**src/rtl/pc_sequencer_pkg.sv**
```systemverilog
// Shared encodings for the program-counter sequencer: jump selects, FSM states
// and default field widths.
package pc_sequencer_pkg;

  localparam int DEF_PC_W  = 10;
  localparam int DEF_OFF_W = 16;
  localparam int DEF_TGT_W = 26;

  typedef enum logic [1:0] {
    JUMP_SEQ = 2'b00,
    JUMP_IMM = 2'b01,
    JUMP_REG = 2'b10,
    JUMP_RSV = 2'b11
  } jump_e;

  typedef enum logic [1:0] {
    ST_RUN     = 2'b00,
    ST_HALT    = 2'b01,
    ST_WAIT_IN = 2'b10
  } seq_state_e;

endpackage

```
**src/rtl/pc_sequencer_next_mux.sv**
```systemverilog
// Combinational next-pc selection for ordinary RUN instructions: jump, branch
// or sequential, plus the pc+1 link value.
module pc_next_mux
  import pc_sequencer_pkg::*;
#(
  parameter int PC_W  = DEF_PC_W,
  parameter int OFF_W = DEF_OFF_W,
  parameter int TGT_W = DEF_TGT_W
) (
  input  logic [PC_W-1:0]  i_pc,
  input  logic [1:0]       i_jump,
  input  logic             i_branch,
  input  logic             i_brCond,
  input  logic [OFF_W-1:0] i_brOffset,
  input  logic [TGT_W-1:0] i_jmpTarget,
  input  logic [31:0]      i_rsData,
  output logic [PC_W-1:0]  o_pcPlus1,
  output logic [PC_W-1:0]  o_pcTarget
);

  logic [PC_W-1:0] w_offset;
  logic            w_unused;

  // Offset is sign-extended (or truncated) to pc width; the add wraps naturally.
  assign w_offset  = PC_W'($signed(i_brOffset));
  assign o_pcPlus1 = i_pc + PC_W'(1);
  assign w_unused  = ^{i_rsData[31:PC_W], i_jmpTarget[TGT_W-1:PC_W]};

  always_comb begin
    o_pcTarget = o_pcPlus1;
    case (jump_e'(i_jump))
      JUMP_IMM: o_pcTarget = i_jmpTarget[PC_W-1:0];
      JUMP_REG: o_pcTarget = i_rsData[PC_W-1:0];
      default: begin
        if (i_branch && i_brCond) begin
          o_pcTarget = o_pcPlus1 + w_offset;
        end
      end
    endcase
  end

endmodule

```
**src/rtl/pc_sequencer.sv**
```systemverilog
// Program counter and RUN/HALT/WAIT_IN sequencing; drives the stall qualifier
// that freezes datapath writes and counts retired instructions.
module pc_sequencer
  import pc_sequencer_pkg::*;
#(
  parameter int PC_W  = DEF_PC_W,
  parameter int OFF_W = DEF_OFF_W,
  parameter int TGT_W = DEF_TGT_W
) (
  input  logic             clk,
  input  logic             rst_n,
  input  logic [1:0]       cu_Jump,
  input  logic             cu_Branch,
  input  logic             cu_hlt,
  input  logic             cu_reset,
  input  logic             cu_inSignal,
  input  logic             br_cond,
  input  logic [OFF_W-1:0] br_offset,
  input  logic [TGT_W-1:0] jmp_target,
  input  logic [31:0]      rs_data,
  input  logic             in_valid,
  input  logic             resume,
  output logic [PC_W-1:0]  pc,
  output logic [PC_W-1:0]  pc_plus1,
  output logic             stall,
  output logic             in_ack,
  output logic             halted,
  output logic [31:0]      retired
);

  seq_state_e      r_state;
  seq_state_e      w_stateNext;
  logic [PC_W-1:0] r_pc;
  logic [PC_W-1:0] w_pcNext;
  logic [PC_W-1:0] w_pcPlus1;
  logic [PC_W-1:0] w_pcTarget;
  logic [31:0]     r_retired;
  logic            w_stall;
  logic            w_inAck;
  logic            w_retClr;

  pc_next_mux #(
    .PC_W (PC_W),
    .OFF_W(OFF_W),
    .TGT_W(TGT_W)
  ) u_nextMux (
    .i_pc       (r_pc),
    .i_jump     (cu_Jump),
    .i_branch   (cu_Branch),
    .i_brCond   (br_cond),
    .i_brOffset (br_offset),
    .i_jmpTarget(jmp_target),
    .i_rsData   (rs_data),
    .o_pcPlus1  (w_pcPlus1),
    .o_pcTarget (w_pcTarget)
  );

  always_ff @(posedge clk) begin
    if (!rst_n) begin
      r_state   <= ST_RUN;
      r_pc      <= '0;
      r_retired <= '0;
    end else begin
      r_state <= w_stateNext;
      r_pc    <= w_pcNext;
      if (w_retClr) begin
        r_retired <= '0;
      end else if (!w_stall) begin
        r_retired <= r_retired + 32'd1;
      end
    end
  end

  // Priority chain lets lower-priority controls be don't-care without leaking into outputs.
  always_comb begin
    w_stateNext = r_state;
    w_pcNext    = r_pc;
    w_stall     = 1'b1;
    w_inAck     = 1'b0;
    w_retClr    = 1'b0;
    if (rst_n) begin
      case (r_state)
        ST_RUN: begin
          if (cu_reset) begin
            w_pcNext = '0;
            w_retClr = 1'b1;
          end else if (cu_hlt) begin
            w_stateNext = ST_HALT;
          end else if (cu_inSignal) begin
            if (in_valid) begin
              w_inAck  = 1'b1;
              w_stall  = 1'b0;
              w_pcNext = w_pcPlus1;
            end else begin
              w_stateNext = ST_WAIT_IN;
            end
          end else begin
            w_stall  = 1'b0;
            w_pcNext = w_pcTarget;
          end
        end
        ST_WAIT_IN: begin
          if (in_valid) begin
            w_inAck     = 1'b1;
            w_stall     = 1'b0;
            w_pcNext    = w_pcPlus1;
            w_stateNext = ST_RUN;
          end
        end
        ST_HALT: begin
          if (resume) begin
            w_pcNext    = w_pcPlus1;
            w_stateNext = ST_RUN;
          end
        end
        default: w_stateNext = ST_RUN;
      endcase
    end
  end

  assign pc       = r_pc;
  assign pc_plus1 = w_pcPlus1;
  assign stall    = w_stall;
  assign in_ack   = w_inAck;
  assign halted   = (r_state == ST_HALT);
  assign retired  = r_retired;

endmodule

```
**config.mk**
```make
export PLATFORM = asap7
export DESIGN_NAME = pc_sequencer
export DESIGN_NICKNAME = d
export VERILOG_FILES = /design/src/rtl/pc_sequencer_pkg.sv /design/src/rtl/pc_sequencer_next_mux.sv /design/src/rtl/pc_sequencer.sv
export SDC_FILE = /design/constraint.sdc
export NUM_CORES = 1
export LEC_CHECK = 0
export BUFFER_PORTS_ARGS = -buffer_cell BUFx2_ASAP7_75t_R
export CORE_MARGIN = 1.5
export CORE_UTILIZATION = 25
export CORNER = TC
export CTS_CLUSTER_SIZE = 25
export DETAILED_ROUTE_END_ITERATION = 12
export PLACE_DENSITY_LB_ADDON = 0.1
export SYNTH_ARGS = -nofsm -noshare
export SYNTH_HDL_FRONTEND = slang
export SYNTH_HIERARCHICAL = 1
export SYNTH_MINIMUM_KEEP_SIZE = 0
export SYNTH_SLANG_ARGS = --single-unit
```
**constraint.sdc**
```tcl
# times in ps, capacitances in fF
create_clock -name clk -period 699 [get_ports clk]
set_input_delay 69.9 -clock clk [delete_from_list [all_inputs] [get_ports clk]]
set_output_delay 69.9 -clock clk [all_outputs]
set_load 2 [all_outputs]
```
# ---- Word-level counts from Yosys, hierarchy flattened
# Index checks and enable logic that the tools add are counted.
dict set report totals {
  latch_bits 0
  ramBits 0
  input_bits 85
  regBits 44
  mem_bits_ro 0
  n_memories 0
}
dict set report classes {
  n_mux 30
  reduce_logical 6
  bitwise 1
  mul 0
  n_div 0
  addsub 3
  eq_ne 10
  magnitude_cmp 0
  shift 0
}
# op count
set op_table {}
lappend op_table {{2-to-1 mux 10 bit} 6}
lappend op_table {{adder 32 x 1 -> 32 bit (second input constant)} 1}
lappend op_table {{one-hot mux 10 bit (3 select lines)} 1}
lappend op_table {{one-hot mux 10 bit (2 select lines)} 1}
lappend op_table {{2-to-1 mux 1 bit} 13}
lappend op_table {{2-to-1 mux 2 bit} 6}
lappend op_table {{adder 10 x 1 -> 10 bit (second input constant)} 1}
lappend op_table {{adder 10 bit} 1}
lappend op_table {{inequality test 3 bit (second input constant)} 3}
lappend op_table {{inequality test 2 bit (second input constant)} 3}
lappend op_table {{one-hot mux 2 bit (3 select lines)} 1}
lappend op_table {{AND reduction 5 bit} 1}
lappend op_table {{== test 2 x 1 -> 1 bit (second input constant)} 2}
lappend op_table {{== test 2 bit (second input constant)} 2}
lappend op_table {{one-hot mux 1 bit (2 select lines)} 2}
lappend op_table {{AND reduction 3 bit} 1}
lappend op_table {{nonzero test 3 bit} 1}
lappend op_table {{logical NOT 2 bit} 1}
lappend op_table {{OR reduction 2 bit} 1}
lappend op_table {{logical AND 1 bit} 1}
lappend op_table {{inverter 1 bit} 1}

# ---- Depth between registers and ports, before layout
# Gate-level depths: netlist of run 1.
dict set report depth {
  word_depth 8
  ltp_mapped 16
}

# ---- Hierarchy
# Netlist of run 1, hierarchy kept.
# mod cells_each seq_area_each_um2 area_each_um2 instances
set by_module_without_submodules {}
lappend by_module_without_submodules {pc_sequencer 363 12.830 42.778 1}
lappend by_module_without_submodules {pc_next_mux 153 0.000 17.000 1}

# ---- Least setup slack after synthesis of run 1
# No wires, ideal clock.
dict set report synth_timing {
  path_kind {reg2reg}
  from {register r_pc[0] (netlist: pc[0])}
  to {register r_pc[9] (netlist: pc[9])}
  path_stages_with_launch 16
  required_time_ps 692.2
  slack_ps 165.1
  arrival_time_ps 527.2
  setup_time_ps 6.8
  period_less_slack_ps 533.9
  cell_sequence {DFFHQNx1 INVx1 BUFx6f XOR2x2 FAx1 FAx1 NAND2x1 OA211x2 AO221x1 OR4x1 AO31x2 XOR2x2 OR3x1 AO31x2 AO221x1 OA211x2}
}
dict set report synth_via {
  elab_chain_len 8
  elab_cells_between_ends 10
  classes_between {2 x add/sub; 8 x mux}
}
# item line_no
set synth_lines {}
lappend synth_lines {{start, declared} pc_sequencer.sv:33} ;# logic [PC_W-1:0] r_pc;
lappend synth_lines {{start signal, assigned} pc_sequencer.sv:65} ;# r_pc <= w_pcNext;
lappend synth_lines {{adder 10 x 1 -> 10 bit} pc_sequencer_next_mux.sv:26} ;# assign o_pcPlus1 = i_pc + PC_W'(1);
lappend synth_lines {{named net pc_plus1[1]} pc_sequencer.sv:24} ;# output logic [PC_W-1:0] pc_plus1,
lappend synth_lines {{adder 10 bit} pc_sequencer_next_mux.sv:36} ;# o_pcTarget = o_pcPlus1 + w_offset;
lappend synth_lines {{2-to-1 mux 10 bit} pc_sequencer_next_mux.sv:35} ;# if (i_branch && i_brCond) begin
lappend synth_lines {{one-hot mux 10 bit (2 select lines)} pc_sequencer_next_mux.sv:31} ;# case (jump_e'(i_jump))
lappend synth_lines {{named net w_pcTarget[9]} pc_sequencer.sv:36} ;# logic [PC_W-1:0] w_pcTarget;
lappend synth_lines {{2-to-1 mux 10 bit} pc_sequencer.sv:89} ;# end else if (cu_inSignal) begin
lappend synth_lines {{2-to-1 mux 10 bit} pc_sequencer.sv:87} ;# end else if (cu_hlt) begin
lappend synth_lines {{2-to-1 mux 10 bit} pc_sequencer.sv:84} ;# if (cu_reset) begin
lappend synth_lines {{one-hot mux 10 bit (3 select lines)} pc_sequencer.sv:82} ;# case (r_state)
# The timed path passes the listed nets, and every way through them passes these cells. The select of a mux whose other input is x is not followed.
# A chain may end at the register's enable or synchronous reset.

# ---- Worst setup path after layout of run 1
dict set report layout_timing {
  from {register r_pc[0] (netlist: pc[0])}
  to {register r_pc[9] (netlist: pc[9])}
}
dict set report layout_via {
  elab_chain_len 8
  elab_cells_between_ends 10
  classes_between {2 x add/sub; 8 x mux}
}
# item line_no
set layout_lines {}
lappend layout_lines {{adder 10 x 1 -> 10 bit *} pc_sequencer_next_mux.sv:26}
lappend layout_lines {{adder 10 bit} pc_sequencer_next_mux.sv:36}
lappend layout_lines {{2-to-1 mux 10 bit *} pc_sequencer_next_mux.sv:35}
lappend layout_lines {{one-hot mux 10 bit (2 select lines) *} pc_sequencer_next_mux.sv:31}
lappend layout_lines {{named net w_pcTarget[9]} pc_sequencer.sv:36}
lappend layout_lines {{2-to-1 mux 10 bit *} pc_sequencer.sv:89}
lappend layout_lines {{2-to-1 mux 10 bit *} pc_sequencer.sv:87}
lappend layout_lines {{2-to-1 mux 10 bit *} pc_sequencer.sv:84}
lappend layout_lines {{one-hot mux 10 bit (3 select lines) *} pc_sequencer.sv:82}
# Mark *: on every way through the listed nets, which the timed path passes. The rest lies on a longest branch. The select of a mux whose other input is x is not followed.

==> impl_metrics.yaml, run 1 <==
drt:
  wl_per_cell_um: 2.27
  dr.pass1.iters: 4
  route.m3.wl_um: 769
  viasPerCell: 7.11
  drc: 0
  routedLengthm2_um: 644
  dr_wl_m4_um: 95
  vias: 4950
  wl_mm: 1.58
  antenna_left: 0
  initialDrtViolationCount: 79
power:
  internal_power_mw: 0.124
  ir_worst_vdd_v: 0.000691
  seq_power_share: 0.415
  swShare: 0.346
  p_sw_mw: 0.0659
  leakage_nw: 57.4
  powerDensity_nw_per_um2: 2810
  p_clk_frac: 0.239
  p_comb_frac: 0.347
timing:
  setup_viol: 0
  tns_ps: 0
  slew_viol_final: 0
  clock.fmax_ghz: 1.79
  period_share: 0.800
  setup_slack_ps: 140
  slew_headroom: 0.449
  hold_viol_final: 0
  holdWs_ps: 43.3
  period_minus_slack_ps: 559
  rsz0062_at_grt: "false"
  finalClockSkew_ps: 5.15
  worst-slew-pin-transition_ps: 176
die:
  die_h_um: 18.5
  die_width_um: 18.5
  io_pins: 140
  die_area_um2: 341
  coreArea_um2: 234
  initial_core_util: 0.256
  rows: 56
logic_synthesis:
  synth_seq_cells: 44
  synth_flop_cell: "DFFHQNx1"
  ys_types: 42
  synth_area_um2: 59.8
  syn-num-nets: 603
  syn_inst: 516
  synthArstFlopShare: 0
  synth-seq-area-share: 0.215
  ys_warn_count: 33
  synth.avg_cell_area_um2: 0.116
setup_path:
  cpPeakStageDelay_ps: 65
  crit_fanout: 8
  critPathKind: "register to register"
  cp.required_ps: 758
  slowest_stage: "DFFHQNx1"
  end_kind: "register"
  r2r-start: "pc[0]$_SDFFE_PN0P_"
  reg2reg_to: "pc[9]$_SDFFE_PN0P_"
  critical_path_arrival_ps: 619
  startpoint_type: "register"
  worst-r2r-setup-slack_ps: 140
  crit_chain: "INVx1 > INVx1 > AND2x2 > FAx1 > FAx1 > NAND2x1 > OA211x2 > AO221x1 > OR4x1 > AO31x2 > XOR2x2 > OR3x1 > AO31x2 > AO221x1 > OA211x2"
  r2r_cells: 15
clock_network:
  clock-sinks: 44
  path_clk_slew_ps: 28
  cts_resized: 0
  insertion_delay_ps: 60
  postCtsSetupBuffers: 0
  cts_buffer_depth: 2
  h-tree-depth: 2
  cts_tree: "built"
  hold_buffers: 0
  cts_buffers: 5
  cts_root_buf: "BUFx4"
hold_path:
  whs_path_depth: 3
  hold_start: "cu_hlt"
  hold_path_class: "input port to register"
  min_to: "r_state[1]$_SDFFE_PN0P_"
global_routing:
  grtUsagem2: 0.121
  grt_pass1_vias: 4828
  grt_max_degree: 42
  grtUsagem4: 0.0159
  use_m3: 0.113
  grt-busiest-layer: "M2"
  overflow: 0
  grt_usage: 0.0551
  grt_pass1_wl_mm: 2.47
layout:
  nets: 670
  fin_cells: 696
  drive_above_1_share: 0.384
  fin_area_um2: 67.7
  diodes: 0
  syn_to_final_growth_pct: 13.2
placed_design:
  gp_congestion: 0.524
  port_buffers: 95
  dp_slack_ps: 145
  place_area_um2: 66.9
  hpwl_mm: 1.20
  dp_cells: 688
run:
  drv_cap: 0
status:
  status: "completed"
critical path: cells and delay by family (launching register included):
kind,cells,cell delay [ps]
xor+xnor,1,28
buf+inv,2,72
fa+ha+maj,2,86
compound gates,6,178
flops,1,65
simple gates,4,126
routing by layer:
layer | vias to the layer above | share of wire
M6 | 0 | 0
M5 | 0 | 0.043
M1 | 1950 | -
M7 | - | 0
M3 | 222 | 0.49
M2 | 2712 | 0.41
M4 | 66 | 0.060
placed cells by master, fill, tap and decap left out, types with 4 or more instances in the layout:
cell type  instances
OR3x1             26
OR2x2             10
AND3x1            15
XNOR2x2           12
NOR3x1             4
OA31x2             8
AND5x1            14
XOR2x2             6
XNOR2x1            6
BUFx4              5
AO22x1             9
OR4x1             18
AND2x2            27
DFFHQNx1          44
BUFx2             95
OA211x2           18
NOR2x1            32
INVx1             72
AND4x1            11
NAND2x1           35
AOI21x1            5
AO21x1            28
OAI21x1            5
AO221x1           17
OA21x2            24
OR5x1              7
cells in the mapped netlist, types with 12 or more instances:
cell      count  area (um^2)
OA211x2      18         2.10
INVx1        72         3.15
NAND2x1      35         3.06
BUFx2        25         1.82
XNOR2x2      12         1.92
OR4x1        18         1.84
OA21x2       24         2.45
AND2x2       27         2.36
OR3x1        26         2.27
AND3x1       15         1.31
AO221x1      17         2.48
DFFHQNx1     44         12.8
NOR2x1       32         2.80
AO21x1       28         2.45
AND5x1       14         1.63
power by group through the flow:
| stage | sequential [mW] | combinational [mW] | clock (mW) |
|---|---|---|---|
| final | 0.0788 | 0.0660 | 0.0454 |
| after global routing | 0.0790 | 0.0697 | 0.0491 |
| after detailed placement | 0.0821 | 0.0665 | 0 |
| after global placement | 0.0821 | 0.0663 | 0 |
| after floorplan | 0.0815 | 0.0542 | 0 |
| after CTS | 0.0789 | 0.0668 | 0.0472 |
registers in the layout, summed over array words and instances (netlist names):
signal / count
retired: 32
pc: 10
r_state: 2
kinds of logic after synthesis:
| kind of cell | Yosys count | synth area share |
|---|---|---|
| buffers and inverters | 112 | 0.111 |
| AND/OR/NAND/NOR | 201 | 0.321 |
| AO/OA/AOI/OAI | 131 | 0.276 |
| XOR/XNOR | 24 | 0.0659 |
| flip-flops | 44 | 0.215 |
| adder cells (fa/ha/maj) | 4 | 0.0112 |
through the flow:
stage	utilization	total power, mW
floorplan	-	0.136
global placement	0.286	0.148
detailed placement	0.286	0.149
CTS	0.290	0.193
global route	0.290	0.198
finish	0.290	0.190
area by class of cell:
type	instances	area (um^2)
Fill cell	1160	166
Multi-Input combinational cell	360	40.3
Sequential cell	44	12.8
Timing Repair Buffer	98	7.19
Inverter	74	3.27
Tap cell	112	3.27
Clock buffer	6	0.627
Clock inverter	2	0.175
worst max-delay path by stage:
stage          depth (start not counted)                 end                from  slack (ps)
6_report                              15  pc[9]$_SDFFE_PN0P_  pc[0]$_SDFFE_PN0P_         140
5_1_grt                               15  pc[9]$_SDFFE_PN0P_  pc[0]$_SDFFE_PN0P_         121
4_1_cts                               15  pc[9]$_SDFFE_PN0P_  pc[0]$_SDFFE_PN0P_         139
3_5_place_dp                          15  pc[9]$_SDFFE_PN0P_  pc[0]$_SDFFE_PN0P_         145
3_3_place_gp                          15  pc[9]$_SDFFE_PN0P_  pc[0]$_SDFFE_PN0P_         147
2_1_floorplan                         15  pc[9]$_SDFFE_PN0P_  pc[0]$_SDFFE_PN0P_         165
(Power assumes the default switching activity.)
==> run 2, diff against run 1 <==
Clock period 699 ps to 480 ps, I/O delays scaled along.
==> run 2 against run 1 <==
  * The run now ends with setup timing unresolved
  * Critical path depth decreased by 1
  * Die area unchanged
  * Sequential cell count unchanged
  * Wire length unchanged
  * First-iteration DRC count increased by 14%
  * Worst hold slack got worse by 22 ps
  * Sequential share of layout area decreased by 0.40 points
  * Cell area increased by 2.1%
==> impl_metrics.yaml, run 2 (same netlist as run 1, synthesis figures left out) <==
setup_path:
  startpoint_type: "register"
  crit_fanout: 4
  critPathKind: "register to register"
  crit_family: "compound AO/OA/AOI/OAI gates"
  critical_path_arrival_ps: 555
  crit_chain: "INVx2 > XOR2x2 > FAx1 > FAx1 > NAND2x1 > OA211x2 > AO221x1 > OR4x1 > AO31x2 > XOR2x2 > OR3x1 > AO31x2 > AO221x1 > OA211x2"
  end_kind: "register"
  cp.required_ps: 538
  path_buf_inv: 1
  cpPeakStageDelay_ps: 62
  slowest_stage: "DFFHQNx1"
drt:
  wl_mm: 1.58
  vias: 4957
  drc: 0
  dr.pass1.iters: 4
  initialDrtViolationCount: 90
  antenna_left: 0
  viasPerCell: 6.96
  wl_per_cell_um: 2.22
placed_design:
  port_buffers: 95
  dp_cells: 702
  hpwl_mm: 1.21
  dp_slack_ps: -29.1
  gp_congestion: 0.533
  place_area_um2: 68.2
layout:
  diodes: 0
  fin_cells: 712
  nets: 686
  drive_above_1_share: 0.402
  largest_register_ffs: 32
  final_cell_mix: "BUFx2, INVx1, DFFHQNx1, NAND2x1, NOR2x1"
  fin_area_um2: 69.1
  final_common_cell: "BUFx2"
  syn_to_final_growth_pct: 15.6
  fill_cells: 1188
global_routing:
  grt_max_degree: 42
  grt_pass1_vias: 4821
  grt_usage: 0.0551
  overflow: 0
  grt_pass1_wl_mm: 2.48
status:
  violations: "setup timing"
  status: "complete, but fails checks"
power:
  ir_worst_vdd_v: 0.00120
  leakage_nw: 59.8
  finalPower_mw: 0.282
  powerDensity_nw_per_um2: 4090
clock_network:
  cts_resized: 0
  cts_buffer_depth: 2
  clock-sinks: 44
  cts_tree: "built"
  cts_buffers: 5
  cts_root_buf: "BUFx4"
  insertion_delay_ps: 58
  h-tree-depth: 2
  path_clk_slew_ps: 27
die:
  rows: 56
  die_width_um: 18.5
  initial_core_util: 0.256
  die_area_um2: 341
  die_h_um: 18.5
  io_pins: 140
  coreArea_um2: 234
timing:
  slew_headroom: 0.450
  finalClockSkew_ps: 3.57
  period_minus_slack_ps: 497
  hold_viol_final: 0
  setup_viol: 2
  worst-slew-pin-transition_ps: 176
  rsz0062_at_grt: "true"
  slew_viol_final: 0
  setup_slack_ps: -16.7
  clock.fmax_ghz: 2.01
  tns_ps: -30.7
  period_share: 1.03
hold_path:
  hold_path_class: "input port to register"
run:
  drv_cap: 0
run 2: changes by cell type in the layout (fill, tap and decap cells not counted):
cell	before	now
BUFx2	95	97
BUFx3	3	18
BUFx6f	0	1
INVx1	72	71
INVx2	2	3
INVx3	1	0
INVx5	1	0
run 2: power by group:
group	leakage (nW)	switching, mW	internal [mW]
Sequential	9.69	0.00288	0.112
Combinational	49.3	0.0536	0.0503
Clock	0.870	0.0371	0.0268
Total	59.8	0.0935	0.189
run 2: area by class of cell:
cell class	instances	area (um^2)	area share
Inverter	74	3.28	0.0475
Sequential cell	44	12.8	0.186
Timing Repair Buffer	114	8.65	0.125
Clock buffer	8	0.773	0.0112
Tap cell	112	3.27	0.0473
Multi-Input combinational cell	360	40.3	0.583
run 2: worst paths after layout:
path         cells after the start               startpoint                 endpoint  slack, ps
min reg2reg                      1  retired[8]$_SDFFE_PP0N_  retired[8]$_SDFFE_PP0N_         57
max                             14       pc[0]$_SDFFE_PN0P_       pc[9]$_SDFFE_PN0P_        -17
min                              3                   cu_hlt  r_state[1]$_SDFFE_PN0P_         22
max reg2reg                     14       pc[0]$_SDFFE_PN0P_       pc[9]$_SDFFE_PN0P_        -17
run 2: per-stage QoR:
| stage | util | hold slack (ps) |
|---|---|---|
| after CTS | 0.296 | 19.7 |
| after floorplan | - | 54.6 |
| after global routing | 0.296 | 21.2 |
| after detailed placement | 0.292 | 57.1 |
| after global placement | 0.292 | 56.6 |
| final | 0.296 | 21.7 |
run 2: layer usage:
layer  up-vias  GRT usage  routed length (um)
M5           0     0.0136                  61
M3         209      0.108                 737
M4          67     0.0189                 105
M7           -          0                   0
M6           0          0                   0
M2        2699      0.127                 674
M1        1982          -                   -
run 2: tightest hold or removal path, cell delays in order:
cell	delay (ps)
BUFx2	16
OR3x1	16
AOI211x1	15
run 2: repair_timing:
item,CTS,global route
cloned,0,0
endpoints found under the setup margin,3,3
pin swaps,10,10
setup buffers,1,1
hold buffers,0,0
hold endpoints to repair,0,0
